===== config.mk =====
export PLATFORM = asap7
export DESIGN_NAME = i2c_tx_shift
export DESIGN_NICKNAME = d
export VERILOG_FILES = /design/src/rtl/i2c_pkg.sv /design/src/rtl/i2c_tx_pingpong.sv /design/src/rtl/i2c_tx_shift.sv
export SDC_FILE = /design/constraint.sdc
export NUM_CORES = 1
export LEC_CHECK = 0
export BUFFER_PORTS_ARGS = -buffer_cell BUFx2_ASAP7_75t_R
export CORE_ASPECT_RATIO = 1.1
export CORE_MARGIN = 1.5
export CORE_UTILIZATION = 30
export CORNER = BC
export CTS_CLUSTER_SIZE = 30
export DETAILED_ROUTE_END_ITERATION = 10
export HOLD_SLACK_MARGIN = 10.0
export PLACE_DENSITY = 0.53
export SLEW_MARGIN = 20
export SYNTH_ARGS = -nofsm -noshare
export SYNTH_HDL_FRONTEND = slang
export SYNTH_SLANG_ARGS = --single-unit

===== constraint.sdc =====
# times in ps, capacitances in fF
create_clock -name clk -period 270 [get_ports clk]
set_input_delay 54 -clock clk [delete_from_list [all_inputs] [get_ports clk]]
set_output_delay 54 -clock clk [all_outputs]
set_load 2 [all_outputs]

===== src/rtl/i2c_pkg.sv =====
// Shared I2C definitions: transmit FSM states, frame limits and ACK polarity.
package i2c_pkg;

    localparam int unsigned MAX_BYTES = 4;

    localparam logic ACK  = 1'b0;
    localparam logic NACK = 1'b1;

    typedef enum logic [1:0] {
        TX_IDLE,
        TX_SHIFT,
        TX_ACKREL,
        TX_ACKWAIT
    } tx_state_e;

endpackage


===== src/rtl/i2c_tx_pingpong.sv =====
// Two-entry ping-pong frame store for the I2C transmit shifter.
module i2c_tx_pingpong
    import i2c_pkg::*;
#(
    parameter int unsigned DW = 32
) (
    input  logic          clk,
    input  logic          rst,
    input  logic [DW-1:0] wr_data,
    input  logic [3:0]    wr_size,
    input  logic          wr_en,
    input  logic          rd_free,
    output logic [DW-1:0] rd_data,
    output logic [3:0]    rd_size,
    output logic          rd_full,
    output logic          wr_ready
);

    logic [DW-1:0] data_q [2];
    logic [DW-1:0] data_d [2];
    logic [3:0]    size_q [2];
    logic [3:0]    size_d [2];
    logic [1:0]    full_q;
    logic [1:0]    full_d;
    logic          wr_q;
    logic          wr_d;
    logic          rd_q;
    logic          rd_d;

    // Write and free use separate pointers; a write only targets an empty
    // slot and a free only a full one, so both may act in the same cycle.
    always_comb begin
        data_d = data_q;
        size_d = size_q;
        full_d = full_q;
        wr_d   = wr_q;
        rd_d   = rd_q;
        if (wr_en) begin
            data_d[wr_q] = wr_data;
            size_d[wr_q] = wr_size;
            full_d[wr_q] = 1'b1;
            wr_d         = ~wr_q;
        end
        if (rd_free) begin
            full_d[rd_q] = 1'b0;
            rd_d         = ~rd_q;
        end
    end

    always_ff @(posedge clk) begin
        if (rst) begin
            data_q[0] <= '0;
            data_q[1] <= '0;
            size_q[0] <= '0;
            size_q[1] <= '0;
            full_q    <= '0;
            wr_q      <= 1'b0;
            rd_q      <= 1'b0;
        end else begin
            data_q <= data_d;
            size_q <= size_d;
            full_q <= full_d;
            wr_q   <= wr_d;
            rd_q   <= rd_d;
        end
    end

    assign rd_data  = data_q[rd_q];
    assign rd_size  = size_q[rd_q];
    assign rd_full  = full_q[rd_q];
    assign wr_ready = ~full_q[wr_q];

endmodule


===== src/rtl/i2c_tx_shift.sv =====
// I2C transmit shifter: serialises queued frames MSB-first onto SDA and
// evaluates the slave ACK after every byte.
module i2c_tx_shift
    import i2c_pkg::*;
#(
    parameter int unsigned MAX_BYTES = i2c_pkg::MAX_BYTES,
    parameter int unsigned CNT_W     = 7
) (
    input  logic                   clk,
    input  logic                   rst,
    input  logic [MAX_BYTES*8-1:0] TXData,
    input  logic [3:0]             Size,
    input  logic                   LoadTXD,
    output logic                   TXReady,
    output logic                   SizeErr,
    input  logic                   StartTX,
    input  logic                   ShiftEn,
    input  logic                   AckSample,
    input  logic                   AckIn,
    output logic                   TXOut,
    output logic                   TXBusy,
    output logic [CNT_W-1:0]       TXcount,
    output logic                   ByteDone,
    output logic                   FrameDone,
    output logic                   NackErr
);

    localparam int unsigned DW    = MAX_BYTES * 8;
    localparam int unsigned IDX_W = $clog2(DW);

    tx_state_e        state_q, state_d;
    logic             txout_q, txout_d;
    logic             busy_q, busy_d;
    logic [CNT_W-1:0] count_q, count_d;
    logic             byte_done_q, byte_done_d;
    logic             frame_done_q, frame_done_d;
    logic             nack_err_q, nack_err_d;
    logic             size_err_q, size_err_d;

    logic             size_bad;
    logic             load_ok;
    logic             free;
    logic [CNT_W-1:0] bit_idx;
    logic [DW-1:0]    rd_data;
    logic [3:0]       rd_size;
    logic             rd_full;
    logic             tx_ready;

    i2c_tx_pingpong #(
        .DW (DW)
    ) u_pingpong (
        .clk      (clk),
        .rst      (rst),
        .wr_data  (TXData),
        .wr_size  (Size),
        .wr_en    (load_ok),
        .rd_free  (free),
        .rd_data  (rd_data),
        .rd_size  (rd_size),
        .rd_full  (rd_full),
        .wr_ready (tx_ready)
    );

    always_comb begin
        state_d      = state_q;
        txout_d      = txout_q;
        busy_d       = busy_q;
        count_d      = count_q;
        byte_done_d  = 1'b0;
        frame_done_d = 1'b0;
        nack_err_d   = 1'b0;
        free         = 1'b0;

        size_bad   = (Size == 4'd0) || (Size > 4'(MAX_BYTES));
        load_ok    = LoadTXD && tx_ready && !size_bad;
        size_err_d = LoadTXD && size_bad;
        bit_idx    = count_q - CNT_W'(1);

        case (state_q)
            TX_IDLE: begin
                txout_d = 1'b1;
                if (StartTX && rd_full) begin
                    state_d = TX_SHIFT;
                    busy_d  = 1'b1;
                    count_d = CNT_W'({rd_size, 3'b000});
                end
            end
            TX_SHIFT: begin
                if (ShiftEn) begin
                    txout_d = rd_data[bit_idx[IDX_W-1:0]];
                    count_d = bit_idx;
                    if (bit_idx[2:0] == 3'd0) begin
                        state_d = TX_ACKREL;
                    end
                end
            end
            TX_ACKREL: begin
                if (ShiftEn) begin
                    txout_d = 1'b1;
                    state_d = TX_ACKWAIT;
                end
            end
            TX_ACKWAIT: begin
                // AckSample has priority; a coincident ShiftEn is dropped.
                if (AckSample) begin
                    if (AckIn == ACK) begin
                        byte_done_d = 1'b1;
                        if (count_q == '0) begin
                            frame_done_d = 1'b1;
                            free         = 1'b1;
                            busy_d       = 1'b0;
                            state_d      = TX_IDLE;
                        end else begin
                            state_d = TX_SHIFT;
                        end
                    end else begin
                        nack_err_d = 1'b1;
                        free       = 1'b1;
                        count_d    = '0;
                        busy_d     = 1'b0;
                        txout_d    = 1'b1;
                        state_d    = TX_IDLE;
                    end
                end
            end
            default: begin
                state_d = TX_IDLE;
            end
        endcase
    end

    always_ff @(posedge clk) begin
        if (rst) begin
            state_q      <= TX_IDLE;
            txout_q      <= 1'b1;
            busy_q       <= 1'b0;
            count_q      <= '0;
            byte_done_q  <= 1'b0;
            frame_done_q <= 1'b0;
            nack_err_q   <= 1'b0;
            size_err_q   <= 1'b0;
        end else begin
            state_q      <= state_d;
            txout_q      <= txout_d;
            busy_q       <= busy_d;
            count_q      <= count_d;
            byte_done_q  <= byte_done_d;
            frame_done_q <= frame_done_d;
            nack_err_q   <= nack_err_d;
            size_err_q   <= size_err_d;
        end
    end

    assign TXReady   = tx_ready;
    assign SizeErr   = size_err_q;
    assign TXOut     = txout_q;
    assign TXBusy    = busy_q;
    assign TXcount   = count_q;
    assign ByteDone  = byte_done_q;
    assign FrameDone = frame_done_q;
    assign NackErr   = nack_err_q;

endmodule


===== asap7_excerpts/config.mk =====
# Some lines of asap7/config.mk
# A value set with ?= is a default, which the design's own settings replace.
export DONT_USE_CELLS          = *x1p*_ASAP7* *xp*_ASAP7*
export DONT_USE_CELLS          += SDF* ICG*
export PLACE_DENSITY ?= 0.60
export MIN_ROUTING_LAYER       ?= M2
export MIN_CLK_ROUTING_LAYER   ?= M4
export MAX_ROUTING_LAYER       ?= M7

===== asap7_excerpts/tech.lef =====
# Some lines of asap7/lef/asap7_tech_1x_201209.lef
LAYER M1
  TYPE ROUTING ;
  DIRECTION VERTICAL ;
  PITCH 0.036 ;
  WIDTH 0.018 ;
END M1
LAYER M2
  TYPE ROUTING ;
  DIRECTION HORIZONTAL ;
  WIDTH 0.018 ;
  PITCH 0.045 0.036 ;
END M2
LAYER M3
  TYPE ROUTING ;
  DIRECTION VERTICAL ;
  PITCH 0.036 ;
  WIDTH 0.018 ;
END M3
LAYER M4
  TYPE ROUTING ;
  DIRECTION HORIZONTAL ;
  PITCH 0.048 ;
  WIDTH 0.024 ;
END M4
LAYER M5
  TYPE ROUTING ;
  DIRECTION VERTICAL ;
  PITCH 0.048 ;
  WIDTH 0.024 ;
END M5
LAYER M6
  TYPE ROUTING ;
  DIRECTION HORIZONTAL ;
  PITCH 0.064 ;
  WIDTH 0.032 ;
END M6
LAYER M7
  TYPE ROUTING ;
  DIRECTION VERTICAL ;
  PITCH 0.064 ;
  WIDTH 0.032 ;
  TYPE ROUTING ;
  DIRECTION VERTICAL ;
END M7
# Some lines of asap7/lef/asap7sc7p5t_28_R_1x_220121a.lef
SITE asap7sc7p5t
  CLASS CORE ;
  SIZE 0.054 BY 0.270 ;
END asap7sc7p5t

===== asap7_excerpts/setRC.tcl =====
# Some lines of asap7/setRC.tcl
# Resistance in kohm and capacitance in fF, per um of wire. Final timing uses extracted values instead.
set_layer_rc -layer M2 -resistance 4.62311E-02 -capacitance 1.84542E-01
set_layer_rc -layer M3 -resistance 3.63251E-02 -capacitance 1.53955E-01
set_layer_rc -layer M4 -resistance 2.03083E-02 -capacitance 1.89434E-01
set_layer_rc -layer M5 -resistance 1.93005E-02 -capacitance 1.71593E-01
set_layer_rc -layer M6 -resistance 1.18619E-02 -capacitance 1.76146E-01
set_layer_rc -layer M7 -resistance 1.25311E-02 -capacitance 1.47030E-01
set_wire_rc -signal -resistance 3.23151E-02 -capacitance 1.73323E-01
set_wire_rc -clock -resistance 5.13971E-02 -capacitance 1.44549E-01

===== asap7_excerpts/cells.lib =====
/* An excerpt, not the whole library; the values are those that the flow read. Cells: for some kinds
   of gate, the type with the most instances after synthesis of the first run. Some cells of the
   worst setup path after synthesis of the first run are included. Delay tables are given for some
   arcs of that path, cut to the rows and columns near its slews and loads. Of an arc's conditions,
   only those that set its delay on the path are kept. Further tables are examples, with their first
   few index points only. Units and nominal conditions, the same in each file, are given once.
   Everything else is left out. */
/* asap7/lib/NLDM/asap7sc7p5t_INVBUF_RVT_FF_nldm_220122.lib.gz */
library (asap7sc7p5t_INVBUF_RVT_FF_nldm_211120) {
  delay_model : table_lookup;
  capacitive_load_unit (1,ff);
  leakage_power_unit : "1pW";
  time_unit : "1ps";
  voltage_unit : "1V";
  input_threshold_pct_fall : 50;
  input_threshold_pct_rise : 50;
  nom_temperature : 0;
  nom_voltage : 0.77;
  output_threshold_pct_fall : 50;
  output_threshold_pct_rise : 50;
  slew_lower_threshold_pct_fall : 10;
  slew_lower_threshold_pct_rise : 10;
  slew_upper_threshold_pct_fall : 90;
  slew_upper_threshold_pct_rise : 90;
  operating_conditions (PVT_0P77V_0C) {
    process : 1;
    temperature : 0;
    voltage : 0.77;
  }
  lu_table_template (delay_template_7x7_x1) {
    variable_1 : input_net_transition;
    variable_2 : total_output_net_capacitance;
  }
  cell (BUFx2_ASAP7_75t_R) {
    area : 0.0729;
    pin (Y) {
      direction : output;
      function : "A";
      timing () {
        related_pin : "A";
        timing_sense : positive_unate;
        timing_type : combinational;
        cell_fall (delay_template_7x7_x1) {
          index_1 ("10, 20, 40");
          index_2 ("5.76, 11.52");
          values ( \
            "21.0313, 27.9712", \
            "24.1683, 31.066", \
            "29.1814, 36.1697" \
          );
        }
      }
    }
    pin (A) {
      direction : input;
      capacitance : 0.577042;
    }
  }
  cell (BUFx3_ASAP7_75t_R) {
    area : 0.08748;
    pin (Y) {
      direction : output;
      function : "A";
      timing () {
        related_pin : "A";
        timing_sense : positive_unate;
        timing_type : combinational;
        cell_rise (delay_template_7x7_x1) {
          index_1 ("5, 10, 20");
          index_2 ("5.76, 11.52, 23.04");
          values ( \
            "16.1685, 21.4832, 31.7658", \
            "17.6644, 22.9715, 33.2555", \
            "20.3944, 25.6585, 35.9459" \
          );
        }
      }
    }
    pin (A) {
      direction : input;
      capacitance : 0.693513;
    }
  }
}
/* asap7/lib/NLDM/asap7sc7p5t_OA_RVT_FF_nldm_211120.lib.gz */
library (asap7sc7p5t_OA_RVT_FF_nldm_211120) {
  lu_table_template (delay_template_7x7_x1) {
    variable_1 : input_net_transition;
    variable_2 : total_output_net_capacitance;
  }
  power_lut_template (power_template_7x7_x1) {
    variable_1 : input_transition_time;
    variable_2 : total_output_net_capacitance;
  }
  cell (OA211x2_ASAP7_75t_R) {
    area : 0.11664;
    leakage_power () {
      value : 109.87;
    }
    pin (Y) {
      direction : output;
      function : "(A1 * B * C) + (A2 * B * C)";
      timing () {
        related_pin : "B";
        timing_sense : positive_unate;
        timing_type : combinational;
        when : "(A1 * !A2 * C)";
        cell_rise (delay_template_7x7_x1) {
          index_1 ("5, 10, 20");
          index_2 ("1.44, 2.88, 5.76");
          values ( \
            "19.9853, 22.859, 27.6357", \
            "21.0047, 23.8775, 28.6563", \
            "23.1398, 26.0131, 30.7879" \
          );
        }
      }
      internal_power () {
        related_pin : "C";
        when : "(!A1 * A2 * B)";
        rise_power (power_template_7x7_x1) {
          index_1 ("5, 10");
          index_2 ("1.44, 2.88");
          values ( \
            "0.241871, 0.248194", \
            "0.239628, 0.245737" \
          );
        }
      }
    }
    pin (A1) {
      direction : input;
      capacitance : 0.541166;
    }
    pin (A2) {
      direction : input;
      capacitance : 0.570419;
    }
    pin (B) {
      direction : input;
      capacitance : 0.437017;
    }
    pin (C) {
      direction : input;
      capacitance : 0.447261;
    }
  }
}
/* asap7/lib/NLDM/asap7sc7p5t_SIMPLE_RVT_FF_nldm_211120.lib.gz */
library (asap7sc7p5t_SIMPLE_RVT_FF_nldm_250407) {
  lu_table_template (delay_template_7x7) {
    variable_1 : input_net_transition;
    variable_2 : total_output_net_capacitance;
  }
  cell (AND3x1_ASAP7_75t_R) {
    area : 0.08748;
    pin (Y) {
      direction : output;
      function : "(A * B * C)";
      timing () {
        related_pin : "C";
        timing_sense : positive_unate;
        timing_type : combinational;
        cell_rise (delay_template_7x7) {
          index_1 ("5, 10");
          index_2 ("0.72, 1.44, 2.88");
          values ( \
            "17.1344, 19.7394, 24.1915", \
            "17.804, 20.4043, 24.8589" \
          );
        }
      }
    }
    pin (A) {
      direction : input;
      capacitance : 0.653322;
    }
    pin (B) {
      direction : input;
      capacitance : 0.612447;
    }
    pin (C) {
      direction : input;
      capacitance : 0.645417;
    }
  }
  cell (NAND2x1_ASAP7_75t_R) {
    area : 0.08748;
    cell_leakage_power : 73.0228;
    leakage_power () {
      value : 73.0228;
    }
    pin (Y) {
      direction : output;
      function : "(!A) + (!B)";
    }
    pin (A) {
      direction : input;
      capacitance : 1.07898;
    }
    pin (B) {
      direction : input;
      capacitance : 1.08055;
    }
  }
  cell (NAND2x2_ASAP7_75t_R) {
    area : 0.1458;
    pin (Y) {
      direction : output;
      function : "(!A) + (!B)";
      timing () {
        related_pin : "B";
        timing_sense : negative_unate;
        timing_type : combinational;
        cell_fall (delay_template_7x7) {
          index_1 ("10, 20");
          index_2 ("5.76, 11.52");
          values ( \
            "11.2237, 17.1119", \
            "13.9841, 20.1783" \
          );
        }
      }
    }
    pin (A) {
      direction : input;
      capacitance : 2.09909;
    }
    pin (B) {
      direction : input;
      capacitance : 2.22176;
    }
  }
  cell (NOR2x1_ASAP7_75t_R) {
    area : 0.08748;
    pin (Y) {
      direction : output;
      function : "(!A * !B)";
      timing () {
        related_pin : "A";
        timing_sense : negative_unate;
        timing_type : combinational;
        cell_rise (delay_template_7x7) {
          index_1 ("5, 10");
          index_2 ("0.72, 1.44");
          values ( \
            "6.86443, 8.7756", \
            "8.09743, 10.0696" \
          );
        }
      }
    }
    pin (A) {
      direction : input;
      capacitance : 1.08944;
    }
    pin (B) {
      direction : input;
      capacitance : 1.10419;
    }
  }
  cell (XNOR2x2_ASAP7_75t_R) {
    area : 0.16038;
    pin (Y) {
      direction : output;
      function : "(A * B) + (!A * !B)";
      timing () {
        related_pin : "B";
        timing_sense : non_unate;
        timing_type : combinational;
        cell_rise (delay_template_7x7) {
          index_1 ("5, 10");
          index_2 ("1.44, 2.88");
          values ( \
            "20.2804, 22.5535", \
            "21.748, 24.0141" \
          );
        }
      }
    }
    pin (A) {
      direction : input;
      capacitance : 1.08224;
    }
    pin (B) {
      direction : input;
      capacitance : 1.01434;
    }
  }
}
/* asap7/lib/NLDM/asap7sc7p5t_SEQ_RVT_FF_nldm_220123.lib */
library (asap7sc7p5t_SEQ_RVT_FF_nldm_220123) {
  power_lut_template (passive_power_template_7x1) {
    variable_1 : input_transition_time;
  }
  cell (DFFHQNx1_ASAP7_75t_R) {
    area : 0.2916;
    leakage_power () {
      value : 150.698;
    }
    pin (QN) {
      direction : output;
      function : "IQN";
    }
    pin (CLK) {
      direction : input;
      capacitance : 0.52201;
      internal_power () {
        when : "(!D * !QN)";
        fall_power (passive_power_template_7x1) {
          index_1 ("5, 10, 20");
          values ( \
            "0.729938, 0.724046, 0.718802" \
          );
        }
      }
    }
    pin (D) {
      direction : input;
      capacitance : 0.62135;
    }
    ff (IQN,IQNN) {
      clocked_on : "CLK";
      next_state : "!D";
    }
  }
}

# == Cells and area after synthesis of the first run, for the excerpt's cell types ==
# synth_cell_usage
lib_cell,count,total_area_um2
OA211x2,105,12.247
DFFHQNx1,91,26.536
NAND2x1,83,7.261
BUFx2,27,1.968
AND3x1,12,1.050
NOR2x1,8,0.700
BUFx3,7,0.612
XNOR2x2,5,0.802
NAND2x2,1,0.146
types not in the excerpt (20),174,14.901
total,513,66.222

# == Cell delays on the worst setup path before layout of the first run ==
# Ideal clock, no wire load.
# synth_launch
path_type,input to register
input_arrival_ps,54.0
# synth_path_arcs
lib_cell,arc,edges,in_slew_ps,load_cap_fF,arc_delay_ps
NOR2x1,A -> Y,fall -> rise,0.0,1.01,6.4
XNOR2x2,B -> Y,rise -> rise,8.8,1.33,21.2
AND3x1,C -> Y,rise -> rise,8.6,2.03,22.0
BUFx3,A -> Y,rise -> rise,16.5,7.81,21.3
NAND2x2,B -> Y,rise -> fall,18.8,8.20,16.3
BUFx2,A -> Y,fall -> fall,26.7,7.74,28.2
NAND2x1,B -> Y,fall -> rise,22.4,0.44,9.3
OA211x2,B -> Y,rise -> rise,11.5,0.62,19.7
# synth_path_end
arrival_time_ps,198.5
t_required_ps,254.8
slack_ps,56.3

==> flow_summary.html, run 1 <==
<table>
<tr><th>Metric</th><th>Value</th></tr>
<tr><th colspan="2">Global route</th></tr>
<tr><td>Wire length of the first global-routing pass</td><td>2.376 mm</td></tr>
<tr><td>Residual overflow from global routing</td><td>0</td></tr>
<tr><td>Largest net degree at the start of global routing</td><td>47</td></tr>
<tr><td>Overall track demand over capacity in global routing</td><td>0.05818</td></tr>
<tr><td>Number of global-route vias before repair</td><td>4,452</td></tr>
<tr><th colspan="2">Synthesis</th></tr>
<tr><td>Cell area after synthesis</td><td>66.22 sq um</td></tr>
<tr><td>Share of Yosys cell area claimed by the top area cell type</td><td>0.4007</td></tr>
<tr><td>Sequential-to-total area share from yosys stat</td><td>0.4007</td></tr>
<tr><td>Dominant cell by count in the synthesized netlist</td><td>OA211x2_ASAP7_75t_R</td></tr>
<tr><td>Ranking of synthesized cells by area</td><td>DFFHQNx1_ASAP7_75t_R (40%), OA211x2_ASAP7_75t_R (18%), NAND2x1_ASAP7_75t_R (11%), AO21x1_ASAP7_75t_R (5.3%), INVx1_ASAP7_75t_R (3.3%)</td></tr>
<tr><td>Fraction of synthesis flops using an asynchronous set or reset pin</td><td>0</td></tr>
<tr><td>Number of instances in the synthesized netlist</td><td>513</td></tr>
<tr><td>Number of warnings printed during yosys synthesis</td><td>1</td></tr>
<tr><td>Count of unique library cells instantiated by Yosys</td><td>29</td></tr>
<tr><td>Post-synthesis sequential element count</td><td>91</td></tr>
<tr><td>Syn_area_per_cell</td><td>0.1291 sq um</td></tr>
<tr><td>Syn nets</td><td>556</td></tr>
<tr><td>Post-synth top area cell</td><td>DFFHQNx1_ASAP7_75t_R</td></tr>
<tr><td>Ys flop type</td><td>DFFHQNx1_ASAP7_75t_R</td></tr>
<tr><td>Most frequent cells after synthesis</td><td>OA211x2_ASAP7_75t_R (105), DFFHQNx1_ASAP7_75t_R (91), NAND2x1_ASAP7_75t_R (83), INVx1_ASAP7_75t_R (50), AO21x1_ASAP7_75t_R (40)</td></tr>
<tr><th colspan="2">Drt</th></tr>
<tr><td>Final routed wirelength across all metal layers</td><td>1.532 mm</td></tr>
<tr><td>Residual DRC</td><td>0</td></tr>
<tr><td>Number of optimization iterations in the first detailed-route pass</td><td>4</td></tr>
<tr><td>Remaining number of nets flagged by the antenna check after routing</td><td>0</td></tr>
<tr><td>Amount of wire on M4 after detailed routing</td><td>101 um</td></tr>
<tr><td>Length of routed M3 wiring</td><td>733 um</td></tr>
<tr><td>Total via count in the routed design</td><td>4,855</td></tr>
<tr><td>Average wire per cell in the routed design</td><td>2.260 um</td></tr>
<tr><td>DRT M2 WL</td><td>645 um</td></tr>
<tr><td>Violation count after the first detailed-routing iteration</td><td>102</td></tr>
<tr><td>Ratio of routed vias to standard cells</td><td>7.161</td></tr>
<tr><th colspan="2">Clock network</th></tr>
<tr><td>Post-CTS Setup Inserts</td><td>0</td></tr>
<tr><td>Reg clk slew, reported paths</td><td>19 ps</td></tr>
<tr><td>CTS tree</td><td>done</td></tr>
<tr><td>Clk sink count</td><td>91</td></tr>
<tr><td>Number of CTS-inserted buffers</td><td>9</td></tr>
<tr><td>Clock root buffer</td><td>BUFx4_ASAP7_75t_R</td></tr>
<tr><td># H-tree levels</td><td>3</td></tr>
<tr><td>Hold buffer count at cts</td><td>0</td></tr>
<tr><td>Total of cells resized after clock tree synthesis</td><td>0</td></tr>
<tr><td>Clock buffer depth</td><td>2</td></tr>
<tr><td>Latest clock arrival within the worst-skew pair</td><td>49 ps</td></tr>
<tr><th colspan="2">Placement</th></tr>
<tr><td>Routability-driven placement congestion ratio</td><td>0.5309</td></tr>
<tr><td>Half-perimeter wire length after detailed placement</td><td>1.084 mm</td></tr>
<tr><td>PortBufs</td><td>56</td></tr>
<tr><td>Placement-stage cell area</td><td>72.39 sq um</td></tr>
<tr><td>Pre-CTS worst setup slack</td><td>27.43 ps</td></tr>
<tr><th colspan="2">Critical path</th></tr>
<tr><td>WP data arrival</td><td>279 ps</td></tr>
<tr><td>Most numerous cell on the critical path</td><td>OR4x1_ASAP7_75t_R</td></tr>
<tr><td>Element type at the critical path start</td><td>register</td></tr>
<tr><td>Worst reg-to-reg setup slack</td><td>39 ps</td></tr>
<tr><td>Reg-to-Reg Start</td><td>u_pingpong.rd_q</td></tr>
<tr><td>Max Fanout on Critical Path</td><td>21</td></tr>
<tr><td>Type of destination of the critical path</td><td>register</td></tr>
<tr><td>Critical Path, Cell by Cell</td><td>BUFx6f -&gt; INVx2 -&gt; AO21x1 -&gt; AOI21x1 -&gt; OR4x1 -&gt; AND3x1 -&gt; OR4x1 -&gt; AO31x2</td></tr>
<tr><td>Count of cells along the worst register-to-register path</td><td>8</td></tr>
<tr><td>Type of the worst setup path</td><td>reg2reg</td></tr>
<tr><td>Buf+Inv Stages, Crit Path</td><td>2</td></tr>
<tr><td>CP max-delay cell</td><td>DFFHQNx2_ASAP7_75t_R</td></tr>
<tr><td>Highest cell delay on the worst timing path</td><td>54 ps</td></tr>
<tr><td>RR Endpoint</td><td>TXOut</td></tr>
<tr><td>Critical path required time</td><td>318 ps</td></tr>
<tr><td>Delay-heaviest family, CP</td><td>simple AND/OR/NAND/NOR gates</td></tr>
<tr><th colspan="2">Pwr</th></tr>
<tr><td>Internal</td><td>962.9 uW</td></tr>
<tr><td>Fraction of power spent switching nets</td><td>0.3057</td></tr>
<tr><td>Sequential fraction of design power</td><td>0.434</td></tr>
<tr><td>Combinational cell fraction of total power</td><td>0.317</td></tr>
<tr><td>Proportion of power drawn by the clock network</td><td>0.250</td></tr>
<tr><td>Worst ir drop on vdd</td><td>3.806 mV</td></tr>
<tr><td>Lkg Pwr</td><td>0.05080 uW</td></tr>
<tr><td>Power per Cell Area</td><td>18,670 nW/um^2</td></tr>
<tr><td>Sw Pwr</td><td>424.0 uW</td></tr>
<tr><th colspan="2">STA</th></tr>
<tr><td>Setup repair after global routing missed its margin</td><td>no</td></tr>
<tr><td>Relative max-transition margin</td><td>0.7404</td></tr>
<tr><td>Minimum hold slack</td><td>15.86 ps</td></tr>
<tr><td>Hold violation total from the final report</td><td>0</td></tr>
<tr><td>Setup clock skew after layout</td><td>3.556 ps</td></tr>
<tr><td>Setup WS post-layout</td><td>38.94 ps</td></tr>
<tr><td>Max-slew violation total from the final report</td><td>0</td></tr>
<tr><td>Min Clock Period, post-route</td><td>231.1 ps</td></tr>
<tr><td>Count of endpoints failing setup in the final report</td><td>0</td></tr>
<tr><td>Maximum clock frequency</td><td>4.328 GHz</td></tr>
<tr><td>Slew at the pin with the worst max-slew slack</td><td>83.08 ps</td></tr>
<tr><td>Period utilization</td><td>0.8558</td></tr>
<tr><td>Setup_tns</td><td>0 ps</td></tr>
<tr><th colspan="2">Cells and area</th></tr>
<tr><td>Area of combinational cells with multiple inputs</td><td>34.06 sq um</td></tr>
<tr><td>Area growth from synthesis to final layout</td><td>12.18%</td></tr>
<tr><td>Number of nets in the finished design</td><td>604</td></tr>
<tr><td>Post-route cell area</td><td>74.29 sq um</td></tr>
<tr><td>Ratio of cells with drive above 1 in the final layout</td><td>0.4415</td></tr>
<tr><td>Final core utilization</td><td>0.3412</td></tr>
<tr><td>Flip-flop and latch area</td><td>26.55 sq um</td></tr>
<tr><td>Count of fill cells added during filler insertion</td><td>1,063</td></tr>
<tr><td>Diode insertion count for antenna repair</td><td>0</td></tr>
<tr><th colspan="2">Floorplan</th></tr>
<tr><td>Die W</td><td>17.17 um</td></tr>
<tr><td>Die Outline Area</td><td>319.0 sq um</td></tr>
<tr><td>Core outline area</td><td>217.7 sq um</td></tr>
<tr><td>Number of top-level pins</td><td>57</td></tr>
<tr><td>Height of the die</td><td>18.58 um</td></tr>
<tr><td>Number of placement rows</td><td>57</td></tr>
<tr><td>Effective utilization at floorplan</td><td>0.3041</td></tr>
<tr><th colspan="2">Worst hold path</th></tr>
<tr><td>Count of cells along the worst hold path</td><td>2</td></tr>
<tr><td>Endpoint with the worst hold slack</td><td>u_pingpong.wr_q</td></tr>
<tr><td>Launch instance of the worst min-delay path</td><td>rst</td></tr>
<tr><td>Hold/Removal Path Class</td><td>in2reg</td></tr>
<tr><th colspan="2">Run</th></tr>
<tr><td>Max-Cap Viols</td><td>0</td></tr>
<tr><th colspan="2">Outcome</th></tr>
<tr><td>Run status</td><td>finished clean</td></tr>
</table>
-- logic make-up after synthesis --
kind of cell | after synthesis | synth area share
buffers and inverters | 91 | 0.08697
DFF | 91 | 0.4007
xor gates and xnor gates | 6 | 0.01453
and+or+nand+nor | 140 | 0.1885
AOI/OAI and AO/OA | 185 | 0.3093
-- how the worst max path moves through the flow --
stage | startpoint | endpoint | slack [ps] | depth (start not counted)
2_1_floorplan | Size[0] | u_pingpong.data_q[26] | 56 | 8
3_3_place_gp | Size[0] | u_pingpong.data_q[41] | 30 | 8
3_5_place_dp | Size[0] | u_pingpong.data_q[43] | 27 | 8
4_1_cts | TXcount[0] | TXcount[0] | 38 | 4
5_1_grt | TXcount[0] | TXcount[0] | 32 | 4
6_report | u_pingpong.rd_q | TXOut | 39 | 8
-- sequential cells by signal (all words and copies together), names as in the netlist, 2 cells and up --
register,flops
u_pingpong.data_q,64
u_pingpong.size_q,8
TXcount,7
state_q,2
u_pingpong.full_q,2
-- stage by stage --
step	power [uW]	cells
6_report	1387	678
5_1_grt	1428	678
4_1_cts	1392	678
3_5_place_dp	1060	664
3_3_place_gp	1058	664
2_1_floorplan	978.8	513
-- power groups by stage --
stage,sequential [uW],combinational (uW),clock (uW)
after floorplan,610,369,0
after global placement,622,437,0
after detailed placement,622,438,0
after CTS,602,440,350
after global routing,603,459,365
final,601,439,346
-- layer usage --
| layer | GRT usage | vias to the layer above | share of wire |
|---|---|---|---|
| M5 | 0.01945 | 0 | 0.034 |
| M4 | 0.01908 | 37 | 0.066 |
| M2 | 0.1309 | 2721 | 0.42 |
| M7 | 0 | - | 0 |
| M6 | 0 | 0 | 0 |
| M3 | 0.1141 | 212 | 0.48 |
| M1 | - | 1885 | - |
-- cell usage in the layout (no fill, tap or decap), types with 4 or more instances in the layout --
| master | n |
|---|---|
| AND2x2_ASAP7_75t_R | 18 |
| AND3x1_ASAP7_75t_R | 12 |
| AO21x1_ASAP7_75t_R | 40 |
| AO221x1_ASAP7_75t_R | 6 |
| AOI21x1_ASAP7_75t_R | 7 |
| BUFx2_ASAP7_75t_R | 57 |
| BUFx3_ASAP7_75t_R | 13 |
| BUFx4_ASAP7_75t_R | 9 |
| BUFx6f_ASAP7_75t_R | 6 |
| DFFHQNx1_ASAP7_75t_R | 90 |
| INVx1_ASAP7_75t_R | 50 |
| NAND2x1_ASAP7_75t_R | 83 |
| NOR2x1_ASAP7_75t_R | 8 |
| OA211x2_ASAP7_75t_R | 105 |
| OA21x2_ASAP7_75t_R | 19 |
| OAI21x1_ASAP7_75t_R | 5 |
| OR2x2_ASAP7_75t_R | 4 |
| OR3x1_ASAP7_75t_R | 7 |
| OR4x1_ASAP7_75t_R | 4 |
| XNOR2x2_ASAP7_75t_R | 5 |
-- cell type report --
cell class	count	area share
Timing Repair Buffer	75	0.08204
Inverter	53	0.03180
Tap cell	114	0.04475
Multi-Input combinational cell	331	0.4585
Sequential cell	91	0.3574
Clock buffer	14	0.02552
No activity file was read; power rests on OpenSTA's default activity.
==> inputs of run 2 (changes only) <==
--- a/config.mk
+++ b/config.mk
@@ -7,9 +7,10 @@
 export LEC_CHECK = 0
 export BUFFER_PORTS_ARGS = -buffer_cell BUFx2_ASAP7_75t_R
 export CORE_ASPECT_RATIO = 1.1
-export CORE_MARGIN = 1.5
+export CORE_MARGIN = 1
 export CORE_UTILIZATION = 30
 export CORNER = BC
+export CTS_BUF_LIST = BUFx8_ASAP7_75t_R
 export CTS_CLUSTER_SIZE = 30
 export DETAILED_ROUTE_END_ITERATION = 10
 export HOLD_SLACK_MARGIN = 10.0
==> run 2 against run 1 <==
Effect of this change:
- final cell count is 0.29% higher
- routed wire length decreased by 3.4%
- global-route usage rose by 0.56 points
- flip-flop and latch count stayed put
- final area is 0.45% higher
- combinational power is 1% lower
==> flow_summary.html, run 2 (same netlist as run 1, synthesis figures left out) <==
<table>
<tr><th>Metric</th><th>Value</th></tr>
<tr><th colspan="2">Outcome</th></tr>
<tr><td>Run status</td><td>finished clean</td></tr>
<tr><th colspan="2">Global route</th></tr>
<tr><td>Residual overflow from global routing</td><td>0 (unchanged)</td></tr>
<tr><td>Wire length of the first global-routing pass</td><td>2.291 mm (-3.6%)</td></tr>
<tr><td>Overall track demand over capacity in global routing</td><td>0.06381 (+0.005627)</td></tr>
<tr><td>Number of global-route vias before repair</td><td>4,430 (-0.49%)</td></tr>
<tr><td>Largest net degree at the start of global routing</td><td>55 (+17%)</td></tr>
<tr><th colspan="2">Pwr</th></tr>
<tr><td>Worst ir drop on vdd</td><td>4.739 mV (+25%)</td></tr>
<tr><td>Combinational cell fraction of total power</td><td>0.307 (-0.010)</td></tr>
<tr><td>Fraction of power spent switching nets</td><td>0.3157 (+0.01000)</td></tr>
<tr><td>Sequential fraction of design power</td><td>0.428 (-0.006)</td></tr>
<tr><td>Power per Cell Area</td><td>18,940 nW/um^2 (+1.5%)</td></tr>
<tr><td>Sw Pwr</td><td>446.3 uW (+5.3%)</td></tr>
<tr><td>Internal</td><td>967.3 uW (+0.46%)</td></tr>
<tr><td>Proportion of power drawn by the clock network</td><td>0.265 (+0.015)</td></tr>
<tr><td>Lkg Pwr</td><td>0.05121 uW (+0.81%)</td></tr>
<tr><th colspan="2">STA</th></tr>
<tr><td>Slew at the pin with the worst max-slew slack</td><td>91.32 ps (+8.238 ps)</td></tr>
<tr><td>Period utilization</td><td>0.8713 (+0.01549)</td></tr>
<tr><td>Max-slew violation total from the final report</td><td>0 (unchanged)</td></tr>
<tr><td>Hold violation total from the final report</td><td>0 (unchanged)</td></tr>
<tr><td>Count of endpoints failing setup in the final report</td><td>0 (unchanged)</td></tr>
<tr><td>Min Clock Period, post-route</td><td>235.2 ps (+4.183 ps)</td></tr>
<tr><td>Relative max-transition margin</td><td>0.7146 (-0.02574)</td></tr>
<tr><td>Setup repair after global routing missed its margin</td><td>no</td></tr>
<tr><td>Maximum clock frequency</td><td>4.251 GHz (-1.8%)</td></tr>
<tr><td>Setup_tns</td><td>0 ps (unchanged)</td></tr>
<tr><td>Setup clock skew after layout</td><td>3.207 ps (-0.3493 ps)</td></tr>
<tr><th colspan="2">Drt</th></tr>
<tr><td>Residual DRC</td><td>0 (unchanged)</td></tr>
<tr><td>Ratio of routed vias to standard cells</td><td>7.003 (-2.2%)</td></tr>
<tr><td>Violation count after the first detailed-routing iteration</td><td>129 (+26%)</td></tr>
<tr><td>DRT M2 WL</td><td>633 um (-1.9%)</td></tr>
<tr><td>Average wire per cell in the routed design</td><td>2.176 um (-3.7%)</td></tr>
<tr><td>Number of optimization iterations in the first detailed-route pass</td><td>4 (unchanged)</td></tr>
<tr><td>Remaining number of nets flagged by the antenna check after routing</td><td>0 (unchanged)</td></tr>
<tr><td>Length of routed M3 wiring</td><td>724 um (-1.2%)</td></tr>
<tr><td>Final routed wirelength across all metal layers</td><td>1.480 mm (-3.4%)</td></tr>
<tr><td>Total via count in the routed design</td><td>4,762 (-1.9%)</td></tr>
<tr><td>Uppermost metal layer occupied by signal nets</td><td>M5</td></tr>
<tr><td>Amount of wire on M4 after detailed routing</td><td>88 um (-13%)</td></tr>
<tr><th colspan="2">Clock network</th></tr>
<tr><td>Clock root buffer</td><td>BUFx8_ASAP7_75t_R</td></tr>
<tr><td>Latest clock arrival within the worst-skew pair</td><td>43 ps (-6 ps)</td></tr>
<tr><td>Clk sink count</td><td>91 (unchanged)</td></tr>
<tr><td>Number of CTS-inserted buffers</td><td>9 (unchanged)</td></tr>
<tr><td>Clock buffer depth</td><td>2 (unchanged)</td></tr>
<tr><td>Post-CTS Setup Inserts</td><td>0 (unchanged)</td></tr>
<tr><td>CTS tree</td><td>done</td></tr>
<tr><td>Hold buffer count at cts</td><td>0 (unchanged)</td></tr>
<tr><td># H-tree levels</td><td>3 (unchanged)</td></tr>
<tr><td>Reg clk slew, reported paths</td><td>15 ps (-4 ps)</td></tr>
<tr><td>Total of cells resized after clock tree synthesis</td><td>0 (unchanged)</td></tr>
<tr><th colspan="2">Placement</th></tr>
<tr><td>PortBufs</td><td>56 (unchanged)</td></tr>
<tr><td>Half-perimeter wire length after detailed placement</td><td>1.056 mm (-2.5%)</td></tr>
<tr><td>DP Cell Count</td><td>664 (unchanged)</td></tr>
<tr><td>Placement-stage cell area</td><td>72.39 sq um (unchanged)</td></tr>
<tr><td>Routability-driven placement congestion ratio</td><td>0.5387 (+1.5%)</td></tr>
<tr><th colspan="2">Worst hold path</th></tr>
<tr><td>Hold/Removal Path Class</td><td>in2reg</td></tr>
<tr><th colspan="2">Run</th></tr>
<tr><td>Max-Cap Viols</td><td>0 (unchanged)</td></tr>
<tr><th colspan="2">Cells and area</th></tr>
<tr><td>Most frequent cells in the layout</td><td>OA211x2_ASAP7_75t_R (105), DFFHQNx1_ASAP7_75t_R (90), NAND2x1_ASAP7_75t_R (83)</td></tr>
<tr><td>Diode insertion count for antenna repair</td><td>0 (unchanged)</td></tr>
<tr><td>Leading cell type in the layout, fill and taps excluded</td><td>OA211x2_ASAP7_75t_R</td></tr>
<tr><td>Max FFs per register</td><td>64 (unchanged)</td></tr>
<tr><td>Largest register by flop count</td><td>u_pingpong.data_q</td></tr>
<tr><td>Area growth from synthesis to final layout</td><td>12.68%</td></tr>
<tr><td>Count of fill cells added during filler insertion</td><td>1,040 (-2.2%)</td></tr>
<tr><td>Non-filler cells in the finished layout</td><td>680 (+0.29%)</td></tr>
<tr><td>Ratio of cells with drive above 1 in the final layout</td><td>0.4435 (+0.001974)</td></tr>
<tr><td>Number of nets in the finished design</td><td>604 (unchanged)</td></tr>
<tr><td>Post-route cell area</td><td>74.62 sq um (+0.45%)</td></tr>
<tr><th colspan="2">Critical path</th></tr>
<tr><td>Count of cells along the worst register-to-register path</td><td>7 (-1)</td></tr>
<tr><td>CP max-delay cell</td><td>DFFHQNx1_ASAP7_75t_R</td></tr>
<tr><td>Instance count on the critical path</td><td>7 (-1)</td></tr>
<tr><td>RR Endpoint</td><td>TXOut</td></tr>
<tr><td>Worst reg-to-reg setup slack</td><td>35 ps (-4 ps)</td></tr>
<tr><td>Reg-to-Reg Start</td><td>TXcount[1]</td></tr>
<tr><td>CP endpoint</td><td>TXOut</td></tr>
<tr><td>WP data arrival</td><td>276 ps (-3 ps)</td></tr>
<tr><td>Launch point of the critical path</td><td>TXcount[1]</td></tr>
<tr><td>Buf+Inv Stages, Crit Path</td><td>0 (-2)</td></tr>
<tr><td>Element type at the critical path start</td><td>register</td></tr>
<tr><td>Delay-heaviest family, CP</td><td>simple AND/OR/NAND/NOR gates</td></tr>
<tr><td>Critical Path, Cell by Cell</td><td>AND2x2 -&gt; NAND2x1 -&gt; NAND2x1 -&gt; OR4x1 -&gt; OA211x2 -&gt; OR4x1 -&gt; AO31x2</td></tr>
<tr><td>Type of destination of the critical path</td><td>register</td></tr>
<tr><td>Critical path required time</td><td>311 ps (-7 ps)</td></tr>
<tr><td>Max Fanout on Critical Path</td><td>10 (-52%)</td></tr>
<tr><td>Highest cell delay on the worst timing path</td><td>62 ps (+8 ps)</td></tr>
<tr><td>Type of the worst setup path</td><td>reg2reg</td></tr>
<tr><th colspan="2">Floorplan</th></tr>
<tr><td>Die Outline Area</td><td>284.2 sq um (-11%)</td></tr>
<tr><td>Height of the die</td><td>17.58 um (-5.4%)</td></tr>
<tr><td>Number of top-level pins</td><td>57 (unchanged)</td></tr>
<tr><td>Effective utilization at floorplan</td><td>0.3053 (+0.001165)</td></tr>
<tr><td>Number of placement rows</td><td>57 (unchanged)</td></tr>
<tr><td>Core outline area</td><td>216.9 sq um (-0.38%)</td></tr>
<tr><td>Die W</td><td>16.17 um (-5.8%)</td></tr>
</table>
-- run 2: worst min-delay path by stage --
stage | startpoint | end | slack [ps] | cells past startpoint
global placement | u_pingpong.size_q[3] | u_pingpong.size_q[3] | 40 | 2
global route | rst | u_pingpong.wr_q | 21 | 2
finish | rst | u_pingpong.wr_q | 22 | 2
floorplan | u_pingpong.size_q[3] | u_pingpong.size_q[3] | 39 | 2
detailed placement | u_pingpong.size_q[3] | u_pingpong.size_q[3] | 41 | 2
CTS | rst | u_pingpong.wr_q | 22 | 2
-- run 2: layout make-up --
type	instances	area, sq um	share of cell area
multi-input cells	331	34.06	0.4564
well taps	114	3.324	0.04455
clock inverters	6	0.4811	0.006448
flip-flops and latches	91	26.55	0.3558
inverters	53	2.362	0.03165
repair buffers	75	6.094	0.08167
clock buffers	10	1.750	0.02345
-- run 2: power groups by stage --
stage | clock network (uW) | registers (uW) | logic, uW
floorplan | 0 | 610 | 369
global placement | 0 | 622 | 431
detailed placement | 0 | 622 | 433
CTS | 379 | 605 | 434
global route | 393 | 607 | 454
finish | 375 | 605 | 433
-- run 2: stage by stage --
| stage | hold WS, ps | total power [uW] | util | setup slack [ps] |
|---|---|---|---|---|
| after floorplan | 39.06 | 978.8 | - | 56.34 |
| after global placement | 40.33 | 1053 | 0.3337 | 32.06 |
| after detailed placement | 40.69 | 1055 | 0.3337 | 30.67 |
| after CTS | 21.55 | 1418 | 0.3440 | 35.52 |
| after global routing | 21.10 | 1455 | 0.3440 | 28.59 |
| final | 22.27 | 1414 | 0.3440 | 34.75 |
-- run 2: per-layer routing --
metal  track usage  vias to the layer above
M3          0.1271                      201
M6               0                        0
M5         0.01604                        0
M7               0                        -
M1               -                     1886
M2          0.1501                     2644
M4         0.01752                       31
==> inputs of run 3 (changes only) <==
--- a/config.mk
+++ b/config.mk
@@ -6,6 +6,8 @@
 export NUM_CORES = 1
 export LEC_CHECK = 0
 export BUFFER_PORTS_ARGS = -buffer_cell BUFx2_ASAP7_75t_R
+export CELL_PAD_IN_SITES_DETAIL_PLACEMENT = 0
+export CELL_PAD_IN_SITES_GLOBAL_PLACEMENT = 1
 export CORE_ASPECT_RATIO = 1.1
 export CORE_MARGIN = 1
 export CORE_UTILIZATION = 30
@@ -14,7 +16,7 @@
 export CTS_CLUSTER_SIZE = 30
 export DETAILED_ROUTE_END_ITERATION = 10
 export HOLD_SLACK_MARGIN = 10.0
-export PLACE_DENSITY = 0.53
+export PLACE_DENSITY = 0.62
 export SLEW_MARGIN = 20
 export SYNTH_ARGS = -nofsm -noshare
 export SYNTH_HDL_FRONTEND = slang
==> run 3 against run 2 <==
Effect of this change:
- die area stayed put
- critical path type unchanged
- core utilization hardly changed
- largest power group unchanged
- largest cell class unchanged
- combinational power hardly changed
- via count is 2.4% lower
- routed wire length is 0.68% higher
- worst setup slack worse by 2.4 ps
- critical endpoint unchanged
- register-to-register slack worse by 2 ps
==> flow_summary.html, run 3 (same netlist as run 1, synthesis figures left out) <==
<table>
<tr><th>Metric</th><th>Value</th></tr>
<tr><th colspan="2">Pwr</th></tr>
<tr><td>Sequential fraction of design power</td><td>0.432 (+0.004)</td></tr>
<tr><td>Proportion of power drawn by the clock network</td><td>0.257 (-0.008)</td></tr>
<tr><td>Internal</td><td>954.2 uW (-1.4%)</td></tr>
<tr><td>Lkg Pwr</td><td>0.05115 uW (-0.11%)</td></tr>
<tr><td>Sw Pwr</td><td>443.6 uW (-0.61%)</td></tr>
<tr><td>Power per Cell Area</td><td>18,740 nW/um^2 (-1.1%)</td></tr>
<tr><td>Combinational cell fraction of total power</td><td>0.311 (+0.004)</td></tr>
<tr><td>Total power</td><td>1398 uW (-1.1%)</td></tr>
<tr><td>Worst ir drop on vdd</td><td>4.663 mV (-1.6%)</td></tr>
<tr><td>Fraction of power spent switching nets</td><td>0.3173 (+0.001639)</td></tr>
<tr><th colspan="2">Cells and area</th></tr>
<tr><td>Flip-flop and latch area</td><td>26.55 sq um (unchanged)</td></tr>
<tr><td>Post-route cell area</td><td>74.59 sq um (about the same)</td></tr>
<tr><td>Area of combinational cells with multiple inputs</td><td>34.06 sq um (unchanged)</td></tr>
<tr><td>Area growth from synthesis to final layout</td><td>12.64% (about the same)</td></tr>
<tr><td>Ratio of cells with drive above 1 in the final layout</td><td>0.4427 (-0.0007821)</td></tr>
<tr><td>Leading cell type in the layout, fill and taps excluded</td><td>OA211x2_ASAP7_75t_R</td></tr>
<tr><td>Count of fill cells added during filler insertion</td><td>1,089 (+4.7%)</td></tr>
<tr><td>Most frequent cells in the layout</td><td>OA211x2_ASAP7_75t_R (105), DFFHQNx1_ASAP7_75t_R (90), NAND2x1_ASAP7_75t_R (83)</td></tr>
<tr><td>Diode insertion count for antenna repair</td><td>0 (unchanged)</td></tr>
<tr><td>Largest register by flop count</td><td>u_pingpong.data_q</td></tr>
<tr><td>Max FFs per register</td><td>64 (unchanged)</td></tr>
<tr><td>Number of nets in the finished design</td><td>605 (+0.17%)</td></tr>
<tr><td>Final core utilization</td><td>0.3439 (about the same)</td></tr>
<tr><th colspan="2">Drt</th></tr>
<tr><td>Final routed wirelength across all metal layers</td><td>1.490 mm (+0.68%)</td></tr>
<tr><td>Number of optimization iterations in the first detailed-route pass</td><td>3 (-1)</td></tr>
<tr><td>Residual DRC</td><td>0 (unchanged)</td></tr>
<tr><td>Remaining number of nets flagged by the antenna check after routing</td><td>0 (unchanged)</td></tr>
<tr><td>Total via count in the routed design</td><td>4,648 (-2.4%)</td></tr>
<tr><td>Average wire per cell in the routed design</td><td>2.188 um (+0.53%)</td></tr>
<tr><td>Ratio of routed vias to standard cells</td><td>6.825 (-2.5%)</td></tr>
<tr><td>Violation count after the first detailed-routing iteration</td><td>95 (-26%)</td></tr>
<tr><th colspan="2">Critical path</th></tr>
<tr><td>RR Endpoint</td><td>TXOut</td></tr>
<tr><td>Highest cell delay on the worst timing path</td><td>56 ps (-6 ps)</td></tr>
<tr><td>Element type at the critical path start</td><td>register</td></tr>
<tr><td>CP max-delay cell</td><td>DFFHQNx2_ASAP7_75t_R</td></tr>
<tr><td>Buf+Inv Stages, Crit Path</td><td>2 (+2)</td></tr>
<tr><td>WP data arrival</td><td>276 ps (about the same)</td></tr>
<tr><td>Critical Path, Cell by Cell</td><td>BUFx6f -&gt; INVx2 -&gt; AO21x1 -&gt; AOI21x1 -&gt; OR4x1 -&gt; AND3x1 -&gt; OR4x1 -&gt; AO31x2</td></tr>
<tr><td>Count of cells along the worst register-to-register path</td><td>8 (+1)</td></tr>
<tr><td>Type of destination of the critical path</td><td>register</td></tr>
<tr><td>Delay-heaviest family, CP</td><td>simple AND/OR/NAND/NOR gates</td></tr>
<tr><td>Worst reg-to-reg setup slack</td><td>32 ps (-2 ps)</td></tr>
<tr><td>Type of the worst setup path</td><td>reg2reg</td></tr>
<tr><td>Reg-to-Reg Start</td><td>u_pingpong.rd_q</td></tr>
<tr><td>Max Fanout on Critical Path</td><td>20 (+10)</td></tr>
<tr><td>Most numerous cell on the critical path</td><td>OR4x1_ASAP7_75t_R</td></tr>
<tr><td>Critical path required time</td><td>308 ps (-2 ps)</td></tr>
<tr><th colspan="2">Global route</th></tr>
<tr><td>Overall track demand over capacity in global routing</td><td>0.06516 (+0.001346)</td></tr>
<tr><td>Residual overflow from global routing</td><td>0 (unchanged)</td></tr>
<tr><td>Wire length of the first global-routing pass</td><td>2.323 mm (+1.4%)</td></tr>
<tr><td>Number of global-route vias before repair</td><td>4,576 (+3.3%)</td></tr>
<tr><td>Largest net degree at the start of global routing</td><td>55 (unchanged)</td></tr>
<tr><th colspan="2">Clock network</th></tr>
<tr><td>Number of CTS-inserted buffers</td><td>9 (unchanged)</td></tr>
<tr><td>Total of cells resized after clock tree synthesis</td><td>0 (unchanged)</td></tr>
<tr><td>Clock buffer depth</td><td>2 (unchanged)</td></tr>
<tr><td>Post-CTS Setup Inserts</td><td>0 (unchanged)</td></tr>
<tr><td>Hold buffer count at cts</td><td>0 (unchanged)</td></tr>
<tr><td>Latest clock arrival within the worst-skew pair</td><td>43 ps (about the same)</td></tr>
<tr><td>Reg clk slew, reported paths</td><td>14 ps (about the same)</td></tr>
<tr><td># H-tree levels</td><td>3 (unchanged)</td></tr>
<tr><td>CTS tree</td><td>done</td></tr>
<tr><td>Clock root buffer</td><td>BUFx8_ASAP7_75t_R</td></tr>
<tr><td>Clk sink count</td><td>91 (unchanged)</td></tr>
<tr><th colspan="2">Worst hold path</th></tr>
<tr><td>Endpoint with the worst hold slack</td><td>u_pingpong.wr_q</td></tr>
<tr><td>Hold/Removal Path Class</td><td>in2reg</td></tr>
<tr><td>Count of cells along the worst hold path</td><td>2 (unchanged)</td></tr>
<tr><td>Launch instance of the worst min-delay path</td><td>rst</td></tr>
<tr><th colspan="2">Floorplan</th></tr>
<tr><td>Effective utilization at floorplan</td><td>0.3053 (unchanged)</td></tr>
<tr><td>Die W</td><td>16.17 um (unchanged)</td></tr>
<tr><td>Die Outline Area</td><td>284.2 sq um (unchanged)</td></tr>
<tr><td>Height of the die</td><td>17.58 um (unchanged)</td></tr>
<tr><td>Number of top-level pins</td><td>57 (unchanged)</td></tr>
<tr><td>Core outline area</td><td>216.9 sq um (unchanged)</td></tr>
<tr><td>Number of placement rows</td><td>57 (unchanged)</td></tr>
<tr><th colspan="2">Run</th></tr>
<tr><td>Max-Cap Viols</td><td>0 (unchanged)</td></tr>
<tr><th colspan="2">Outcome</th></tr>
<tr><td>Run status</td><td>finished clean</td></tr>
<tr><th colspan="2">STA</th></tr>
<tr><td>Setup_tns</td><td>0 ps (unchanged)</td></tr>
<tr><td>Setup clock skew after layout</td><td>3.273 ps (+0.06586 ps)</td></tr>
<tr><td>Relative max-transition margin</td><td>0.6698 (-0.04479)</td></tr>
<tr><td>Period utilization</td><td>0.8800 (+0.008725)</td></tr>
<tr><td>Maximum clock frequency</td><td>4.209 GHz (-0.99%)</td></tr>
<tr><td>Hold violation total from the final report</td><td>0 (unchanged)</td></tr>
<tr><td>Count of endpoints failing setup in the final report</td><td>0 (unchanged)</td></tr>
<tr><td>Slew at the pin with the worst max-slew slack</td><td>105.7 ps (+14.33 ps)</td></tr>
<tr><td>Max-slew violation total from the final report</td><td>0 (unchanged)</td></tr>
<tr><td>Min Clock Period, post-route</td><td>237.6 ps (+2.356 ps)</td></tr>
<tr><td>Setup repair after global routing missed its margin</td><td>no</td></tr>
<tr><th colspan="2">Placement</th></tr>
<tr><td>Placement-stage cell area</td><td>72.48 sq um (+0.12%)</td></tr>
<tr><td>Routability-driven placement congestion ratio</td><td>0.5382 (about the same)</td></tr>
<tr><td>PortBufs</td><td>56 (unchanged)</td></tr>
<tr><td>Half-perimeter wire length after detailed placement</td><td>1.051 mm (-0.54%)</td></tr>
</table>
-- run 3: layout make-up --
class,count,share of cell area
multi-input cells,331,0.4566
flip-flops and latches,91,0.3559
repair buffers,76,0.08288
well taps,114,0.04457
inverters,53,0.03167
clock buffers,9,0.02111
clock inverters,7,0.007232
-- run 3: how the worst max path moves through the flow --
stage	start	to	slack (ps)	cells past startpoint
after floorplan	Size[0]	u_pingpong.data_q[26]	56	8
after global placement	Size[0]	u_pingpong.data_q[53]	28	8
after detailed placement	Size[0]	u_pingpong.data_q[50]	27	8
after CTS	TXcount[1]	TXOut	31	7
after global routing	TXcount[1]	TXOut	25	7
final	u_pingpong.rd_q	TXOut	32	8
-- run 3: power groups by stage --
| stage | Combinational (uW) | Clock [uW] | Sequential [uW] |
|---|---|---|---|
| final | 435 | 359 | 604 |
| after floorplan | 369 | 0 | 610 |
| after CTS | 438 | 365 | 604 |
| after detailed placement | 436 | 0 | 622 |
| after global placement | 435 | 0 | 621 |
| after global routing | 458 | 379 | 606 |
-- run 3: per-stage QoR --
| stage | worst slack (ps) | hold slack [ps] | cells |
|---|---|---|---|
| final | 32.40 | 23.83 | 681 |
| after global routing | 24.92 | 21.54 | 681 |
| after CTS | 30.51 | 20.84 | 681 |
| after detailed placement | 27.23 | 40.63 | 665 |
| after global placement | 28.45 | 40.77 | 665 |
| after floorplan | 56.34 | 39.06 | 513 |
-- run 3: routing by layer --
layer / vias to the layer above / GRT usage / wire [um]
M7: - / 0 / 0
M6: 0 / 0 / 0
M5: 0 / 0.02340 / 57
M4: 45 / 0.01863 / 85
M3: 169 / 0.1274 / 706
M2: 2546 / 0.1494 / 640
M1: 1888 / - / -
